### src/rtl/t05_cb_mem_arbiter.sv
// Shared-SRAM sequencer for codebook synthesis: 3-beat h-tree element reads, 4-beat codebook writes.
// Optional one-entry element cache enabled by defining CB_ELEM_CACHE_EN.
module t05_cb_mem_arbiter #(
    parameter logic [31:0] HTREE_BASE = 32'h0000_0000,
    parameter logic [31:0] CB_BASE    = 32'h0000_1000
) (
    input  logic         clk,
    input  logic         nrst,
    input  logic         rd_req,
    input  logic [6:0]   rd_index,
    output logic [70:0]  h_element,
    output logic         h_valid,
    input  logic         wr_req,
    input  logic [7:0]   wr_index,
    input  logic [127:0] wr_path,
    output logic         write_finish,
    output logic         busy,
    output logic         overrun,
    output logic         mem_req,
    output logic         mem_we,
    output logic [31:0]  mem_addr,
    output logic [31:0]  mem_wdata,
    input  logic [31:0]  mem_rdata,
    input  logic         mem_ack
);

    typedef enum logic [2:0] {S_IDLE, S_RD_BEAT, S_WR_BEAT, S_RD_DONE, S_WR_DONE} state_t;

    state_t         r_state, w_next;
    logic [1:0]     r_beat;
    logic           r_rd_pend, r_wr_pend;
    logic [6:0]     r_rd_idx;
    logic [7:0]     r_wr_idx;
    logic [127:0]   r_wr_path;
    logic [63:0]    r_stage;
    logic [70:0]    r_h_elem;
    logic           r_mem_req, r_overrun;
    logic           w_ack, w_in_beat, w_rd_load, w_wr_load;
    logic           w_rd_hit, w_hit_vld;
    logic [70:0]    w_c_elem;

    // An ack with no request outstanding is ignored.
    assign w_ack     = r_mem_req & mem_ack;
    assign w_in_beat = (r_state == S_RD_BEAT) || (r_state == S_WR_BEAT);
    assign w_rd_load = rd_req & ~w_rd_hit;
    assign w_wr_load = wr_req;

`ifdef CB_ELEM_CACHE_EN
    logic        r_c_valid, r_hit;
    logic [6:0]  r_c_idx;
    logic [70:0] r_c_elem;

    assign w_rd_hit  = rd_req & r_c_valid & (r_c_idx == rd_index);
    assign w_hit_vld = r_hit;
    assign w_c_elem  = r_c_elem;

    // Any completed write may alias a fetched element, so it drops the cache.
    always_ff @(posedge clk or negedge nrst) begin
        if (!nrst) begin
            r_c_valid <= 1'b0;
            r_hit     <= 1'b0;
            r_c_idx   <= '0;
            r_c_elem  <= '0;
        end else begin
            r_hit <= w_rd_hit;
            if (r_state == S_WR_DONE) begin
                r_c_valid <= 1'b0;
            end else if (r_state == S_RD_DONE) begin
                r_c_valid <= 1'b1;
                r_c_idx   <= r_rd_idx;
                r_c_elem  <= r_h_elem;
            end
        end
    end
`else
    assign w_rd_hit  = 1'b0;
    assign w_hit_vld = 1'b0;
    assign w_c_elem  = '0;
`endif

    always_ff @(posedge clk or negedge nrst) begin
        if (!nrst) r_state <= S_IDLE;
        else       r_state <= w_next;
    end

    always_comb begin
        w_next = r_state;
        case (r_state)
            S_IDLE: begin
                if (r_wr_pend)      w_next = S_WR_BEAT;
                else if (r_rd_pend) w_next = S_RD_BEAT;
            end
            S_RD_BEAT: if (w_ack && r_beat == 2'd2) w_next = S_RD_DONE;
            S_WR_BEAT: if (w_ack && r_beat == 2'd3) w_next = S_WR_DONE;
            default:   w_next = S_IDLE;
        endcase
    end

    // Request slots; a DONE state frees its slot but a same-cycle pulse refills it.
    always_ff @(posedge clk or negedge nrst) begin
        if (!nrst) begin
            r_rd_pend <= 1'b0;
            r_rd_idx  <= '0;
            r_wr_pend <= 1'b0;
            r_wr_idx  <= '0;
            r_wr_path <= '0;
            r_overrun <= 1'b0;
        end else begin
            if (r_state == S_RD_DONE || !r_rd_pend) begin
                r_rd_pend <= w_rd_load;
                if (w_rd_load) r_rd_idx <= rd_index;
            end else if (w_rd_load) begin
                r_overrun <= 1'b1;
            end
            if (r_state == S_WR_DONE || !r_wr_pend) begin
                r_wr_pend <= w_wr_load;
                if (w_wr_load) begin
                    r_wr_idx  <= wr_index;
                    r_wr_path <= wr_path;
                end
            end else if (w_wr_load) begin
                r_overrun <= 1'b1;
            end
        end
    end

    // Beat sequencing: request drops on ack and re-asserts after one idle cycle.
    always_ff @(posedge clk or negedge nrst) begin
        if (!nrst) begin
            r_beat    <= '0;
            r_mem_req <= 1'b0;
            r_stage   <= '0;
            r_h_elem  <= '0;
        end else begin
            if (!w_in_beat)  r_beat <= '0;
            else if (w_ack) r_beat <= r_beat + 2'd1;

            if (w_ack)                       r_mem_req <= 1'b0;
            else if (w_in_beat && !r_mem_req) r_mem_req <= 1'b1;

            if (w_ack && r_state == S_RD_BEAT) begin
                if (r_beat == 2'd0) r_stage[31:0]  <= mem_rdata;
                if (r_beat == 2'd1) r_stage[63:32] <= mem_rdata;
            end
            if (w_ack && r_state == S_RD_BEAT && r_beat == 2'd2)
                r_h_elem <= {mem_rdata[6:0], r_stage};
            else if (w_rd_hit)
                r_h_elem <= w_c_elem;
        end
    end

    always_comb begin
        mem_addr  = '0;
        mem_wdata = '0;
        if (r_state == S_RD_BEAT) begin
            mem_addr = HTREE_BASE + {21'd0, r_rd_idx, 4'd0} + {28'd0, r_beat, 2'd0};
        end else if (r_state == S_WR_BEAT) begin
            mem_addr  = CB_BASE + {20'd0, r_wr_idx, 4'd0} + {28'd0, r_beat, 2'd0};
            mem_wdata = r_wr_path[{r_beat, 5'd0} +: 32];
        end
    end

    assign mem_req      = r_mem_req;
    assign mem_we       = (r_state == S_WR_BEAT);
    assign h_element    = r_h_elem;
    assign h_valid      = (r_state == S_RD_DONE) | w_hit_vld;
    assign write_finish = (r_state == S_WR_DONE);
    assign busy         = r_rd_pend | r_wr_pend | (r_state != S_IDLE);
    assign overrun      = r_overrun;

endmodule

### config.mk
export PLATFORM = asap7
export DESIGN_NAME = t05_cb_mem_arbiter
export DESIGN_NICKNAME = d
export VERILOG_FILES = /design/src/rtl/t05_cb_mem_arbiter.sv
export SDC_FILE = /design/constraint.sdc
export NUM_CORES = 1
export LEC_CHECK = 0
export BUFFER_PORTS_ARGS = -buffer_cell BUFx2_ASAP7_75t_R
export CAP_MARGIN = 20
export CORE_MARGIN = 1
export CORE_UTILIZATION = 32
export CORNER = BC
export CTS_BUF_LIST = BUFx4_ASAP7_75t_R BUFx8_ASAP7_75t_R
export CTS_CLUSTER_SIZE = 24
export DETAILED_ROUTE_END_ITERATION = 10
export HOLD_SLACK_MARGIN = 2.0
export RECOVER_POWER = 100
export SLEW_MARGIN = 25
export SYNTH_ARGS = -nofsm -noshare
export SYNTH_HDL_FRONTEND = slang
export SYNTH_SLANG_ARGS = --single-unit
export TNS_END_PERCENT = 20
### constraint.sdc
# times in ps, capacitances in fF
create_clock -name clk -period 290 [get_ports clk]
set_input_delay 43.5 -clock clk [delete_from_list [all_inputs] [get_ports clk]]
set_output_delay 43.5 -clock clk [all_outputs]
set_load 10 [all_outputs]
==> run metrics, run 1 <==
status finished, final reports clean; # DRC 0; Slew Viols, Final 0; Req. time, crit path 247 ps; Setup TNS Final 0 ps; CTS tree built; Initial Util 0.325; Syn Area/Cell 0.147 um2; most frequent cells in the layout BUFx2 (506), DFFASRHQNx1 (287), TIEHIx1 (287); power after layout 6.12 mW; initial DRC count 400; f_max 3500 MHz; IO Port Bufs 299; diode count 0; P_leak 147 nW; fillers 3,186; # H-tree levels 2; clock skew 3.21 ps; pwr dens 22,400 mW/mm2; Int Pwr 3.69 mW; Bufs on Longest Clock Path 3; drt via density 6.73; WHS 6.00 ps; Place WS 43.7 ps; Tcrit/Tclk final 0.986; worst-skew pair later-pin latency 62 ps; crit start category flip-flop; DR WL/cell 2.41 um; largest net degree at the start of global routing 65; flops & latches, synth 287; Vias 16.5k; number of synthesis warnings 1; Net Switching 2.43 mW; row cnt 93; Num Clock Sinks 287; GRT overflow 0; unrepaired setup endpoints after global routing true; drt first pass iters 4; peak supply drop 6220 uV; DP Wirelength 3.99 mm; Nets 2,380; Die Ht 27.4 um; DRT Wirelength 5.93 mm; final setup vio count 0; post-synthesis cell count 1,406; sequential fraction of design power 0.290; CP Capture Type output port; slew margin rel. 0.310; total I/O pin count 321; most common cell after layout, fill and taps aside BUFx2; Sw Ratio 0.398; Setup WS post-layout 4.19 ps; core area 636 um2; Max-Cap Viols 0; Worst Max-Slew Pin Slew 221 ps; Final Non-Filler Cells 2,458; first-pass GRT wire length 8.67 mm; Synth cell types 33; Clk pwr share 0.229; global-route usage over all layers 0.0911; Final Util 0.429; Die X 27.4 um; die area 750 um2; share of cells above drive strength 1 0.406; Root Buffer Master BUFx8; Gate power share 0.481; register area share after synthesis 0.527; placed instance count 2,142; placed cell area 241 um2; Period minus WS final 286 ps; GP Congestion 0.586; WP data arrival 242 ps; critical path peak fanout 10; final hold vios 0; clock slew at reported path FFs 11 ps; netlist area before placement 206 um2; Min-Delay Path Class input pin to flip-flop; DRT antenna net count 0; Layout area overhead 32.3%; Finished Cell Area 273 um2; Inserted Clock Buffers 37; crit path kind flip-flop to output port; via count of the first global-routing pass 15.1k
==> timing repair <==
item,CTS,global route
setup buffers,4,7
pin swaps,4,2
cloned,3,9
endpoints found under the setup margin,42,30
hold buffers,212,17
resized for setup,26,101
hold endpoints to repair,190,18
==> worst max-delay path: stages (launching register included) <==
cell	delay (ps)
DFFASRHQNx1	49
BUFx10	24
BUFx12f	15
BUFx6f	20
OA211x2	25
OA21x2	19
BUFx4f	19
==> synthesized netlist by cell type <==
cell type / number / area (um2)
AND2x2: 4 / 0.350
AND2x4: 2 / 0.292
AND3x1: 80 / 7.00
AND4x1: 2 / 0.204
AND5x2: 1 / 0.292
AO21x1: 210 / 18.4
AO21x2: 69 / 7.04
AO31x2: 1 / 0.233
AO32x1: 1 / 0.117
AOI21x1: 136 / 15.9
BUFx12f: 1 / 0.262
BUFx2: 96 / 7.00
BUFx3: 22 / 1.92
BUFx4: 3 / 0.306
BUFx4f: 1 / 0.117
BUFx5: 1 / 0.117
BUFx6f: 14 / 2.04
DFFASRHQNx1: 287 / 109
INVx1: 215 / 9.40
INVx2: 1 / 0.0583
INVx3: 1 / 0.0729
NAND2x1: 74 / 6.47
NAND2x2: 1 / 0.146
NOR2x1: 2 / 0.175
OA211x2: 64 / 7.46
OA21x2: 102 / 10.4
OAI21x1: 2 / 0.233
OAI22x1: 7 / 1.02
OR3x1: 2 / 0.175
TIEHIx1: 1 / 0.0437
TIELOx1: 1 / 0.0437
XNOR2x2: 1 / 0.160
XOR2x2: 1 / 0.160
==> routing by layer <==
layer,part of all wire,track usage,up-vias,wire (um)
M2,0.36,0.207,9208,2120
M1,-,-,5919,-
M5,0.045,0.0283,0,265
M3,0.47,0.178,1203,2820
M4,0.12,0.0343,213,729
M6,0,0,0,0
M7,0,0,-,0
==> path summary, 6_finish.rpt <==
| kind | startpoint | endpoint | slack (ps) | depth (start not counted) |
|---|---|---|---|---|
| setup / recovery | r_beat[1]$_DFFE_PN0P_ | mem_wdata[14] | 4 | 6 |
| hold / removal | mem_rdata[7] | r_stage[39]$_DFFE_PN0P_ | 6 | 3 |
| setup reg to reg | r_state[2]$_DFFE_PN0P_ | h_element[64]$_DFFE_PN0P_ | 37 | 6 |
| hold reg to reg | r_stage[6]$_DFFE_PN0P_ | h_element[6]$_DFFE_PN0P_ | 46 | 2 |
| max in group asynchronous | nrst | r_wr_path[101]$_DFFE_PN0P_ | 171 | 3 |
| min in group asynchronous | nrst | r_wr_path[64]$_DFFE_PN0P_ | 34 | 3 |
==> flip-flops by register name (all words and copies together), names as in the netlist <==
signal,count
r_rd_pend,1
r_rd_idx,7
r_state,3
r_beat,2
h_element,71
overrun,1
r_wr_pend,1
mem_req,1
r_wr_idx,8
r_wr_path,128
r_stage,64
==> layout make-up <==
type	count	area, um2	area share
Sequential cell	287	109	0.398
Multi-Input combinational cell	762	76.2	0.279
Timing Repair Buffer	587	48.3	0.177
Tie cell	308	13.5	0.0493
Inverter	217	9.64	0.0353
Clock buffer	59	9.59	0.0351
Tap cell	233	6.79	0.0249
Clock inverter	5	0.292	0.00107
==> power by group through the flow <==
stage	sequential, mW	clock [mW]	combinational [mW]
after detailed placement	1.80	0	2.48
after global routing	1.79	1.47	3.04
final	1.77	1.40	2.95
after global placement	1.80	0	2.48
after CTS	1.77	1.42	2.62
after floorplan	1.77	0	2.01
==> kinds of logic after synthesis <==
group,Yosys count,synth area share
compound gates,592,0.294
xor+xnor,2,0.00155
buf+inv,355,0.103
flops,287,0.527
other cells,2,0.000424
simple gates,168,0.0732
No activity file was read; power rests on OpenSTA's default activity.
==> run 2: changes to the inputs <==
Settings changed: CELL_PAD_IN_SITES_DETAIL_PLACEMENT set to 1, CELL_PAD_IN_SITES_GLOBAL_PLACEMENT set to 1, CTS_CLUSTER_DIAMETER set to 25, PLACE_DENSITY_LB_ADDON set to 0.1.
==> run metrics, run 2 (same netlist as run 1, synthesis figures left out) <==
Most common cell on crit path BUFx6f; Vias 16.5k; Top delay family on crit path buffers and inverters; critical path peak fanout 20; most common cell after layout, fill and taps aside BUFx2; peak supply drop 5120 uV; Num Clock Sinks 287; Die Ht 27.4 um; status finished, final reports clean; GP Congestion 0.557; crit start category flip-flop; P_leak 140 nW; DP Wirelength 4.13 mm; CP max stage cell DFFASRHQNx1; first-pass GRT wire length 9.17 mm; most frequent cells in the layout BUFx2 (596), DFFASRHQNx1 (287), TIEHIx1 (287); Top reg by flops r_wr_path; IO Port Bufs 299; core area 636 um2; DR WL/cell 2.46 um; via count of the first global-routing pass 15.7k; DRT antenna net count 0; worst reg2reg path startpoint r_state[1]$_DFFE_PN0P_; Setup TNS Final 0 ps; Req. time, crit path 247 ps; CTS tree built; CP Capture Type output port; # DRC 0; total I/O pin count 321; crit path kind flip-flop to output port; Worst R2R End r_wr_path[110]$_DFFE_PN0P_; Inserted Clock Buffers 15; Finished Cell Area 269 um2; global-route usage over all layers 0.0955; worst-skew pair later-pin latency 64 ps; Root Buffer Master BUFx8; GRT overflow 0; final hold vios 0; slew margin rel. 0.346; Slew Viols, Final 0; Critical Path Max Stage Delay 45 ps; WP buf/inv 3; initial DRC count 329; diode count 0; DRT Wirelength 6.11 mm; max reg flops 128; unrepaired setup endpoints after global routing true; Die X 27.4 um; largest net degree at the start of global routing 60; Nets 2,434; WP data arrival 245 ps; final setup vio count 0; Worst R2R Path Depth 6; die area 750 um2; f_max 3470 MHz; pwr dens 19,200 mW/mm2; # H-tree levels 1; Bufs on Longest Clock Path 3; Layout area overhead 30.2%; drt first pass iters 4; placed cell area 241 um2; clock skew 4.53 ps; row cnt 93; Initial Util 0.325; WHS 5.13 ps; clock slew at reported path FFs 22 ps; Worst Hold Path Cells 3; Tcrit/Tclk final 0.994; Min-Delay Path Class input pin to flip-flop; Period minus WS final 288 ps; CP Cell Sequence BUFx6f, BUFx6f, NAND2x1, OA211x2, OA21x2, BUFx2; Max-Cap Viols 0; r2r setup slk 41 ps; drt via density 6.62; Worst Hold End r_wr_path[27]$_DFFE_PN0P_; share of cells above drive strength 1 0.414; Hold Startpoint wr_path[27]; Worst Max-Slew Pin Slew 209 ps
## run 2: cell types whose count changed in the layout (fill, tap and decap cells not counted), moves of 5 or more
cell     delta
BUFx12f     -5
BUFx2      +90
BUFx3      +24
BUFx4      -12
BUFx4f      -6
BUFx6f     -24
BUFx8      -34
INVx2       -6
## run 2: where the power goes
group          switching [mW]  internal, mW  total, mW
registers               0.234          1.53       1.76
logic                    1.57          1.13       2.70
clock network           0.462         0.247      0.709
total                    2.27          2.90       5.17
## run 2: timing repair
| item | CTS | global route |
|---|---|---|
| endpoints found under the setup margin | 42 | 32 |
| setup buffers | 6 | 1 |
| resized for setup | 34 | 36 |
| pin swaps | 0 | 15 |
| gates cloned | 0 | 2 |
| endpoints found under the hold margin | 264 | 1 |
| hold buffers | 312 | 1 |
## run 2: how the worst max path moves through the flow
| stage | cells past startpoint | slack (ps) | from | end |
|---|---|---|---|---|
| after floorplan | 6 | 48 | r_state[0]$_DFFE_PN0P_ | mem_wdata[22] |
| after CTS | 6 | -1 | r_beat[1]$_DFFE_PN0P_ | mem_wdata[26] |
| after detailed placement | 5 | 37 | r_state[0]$_DFFE_PN0P_ | mem_wdata[8] |
| final | 6 | 2 | r_beat[1]$_DFFE_PN0P_ | mem_wdata[26] |
| after global routing | 6 | -7 | r_beat[1]$_DFFE_PN0P_ | mem_wdata[30] |
| after global placement | 5 | 40 | r_state[0]$_DFFE_PN0P_ | mem_wdata[10] |
## run 2: worst register-to-register path, stage delays in order, from the launching register on
cell	delay [ps]
DFFASRHQNx1	48
BUFx2	22
AND2x2	17
AO21x1	28
BUFx3	43
AOI21x1	61
AO21x2	17
## run 2: area by class of cell
cell class              instances  area, um2
clock buffers                  16       2.73
fillers                      4245        367
inverters                     217       9.72
multi-input cells             762       76.3
flip-flops and latches        287        109
well taps                     233       6.79
tie cells                     308       13.5
repair buffers                662       50.8
repair inverters                1     0.0875
## run 2: metrics by stage
stage / worst slack, ps / cells / utilization / power, mW
6_report: 1.73 / 2486 / 0.423 / 5.17
3_3_place_gp: 40.1 / 2148 / 0.379 / 4.28
5_1_grt: -7.25 / 2486 / 0.423 / 5.34
3_5_place_dp: 37.2 / 2148 / 0.379 / 4.28
4_1_cts: -0.961 / 2482 / 0.421 / 5.13
2_1_floorplan: 47.6 / 1712 / - / 3.78
## run 2: per-layer routing
metal  up-vias  wire [um]  global-route usage
M7           -          0                   0
M6           0          0                   0
M5           2        241              0.0241
M4         217        434              0.0210
M3         854       2970               0.196
M2        9381       2460               0.225
M1        6001          -                   -
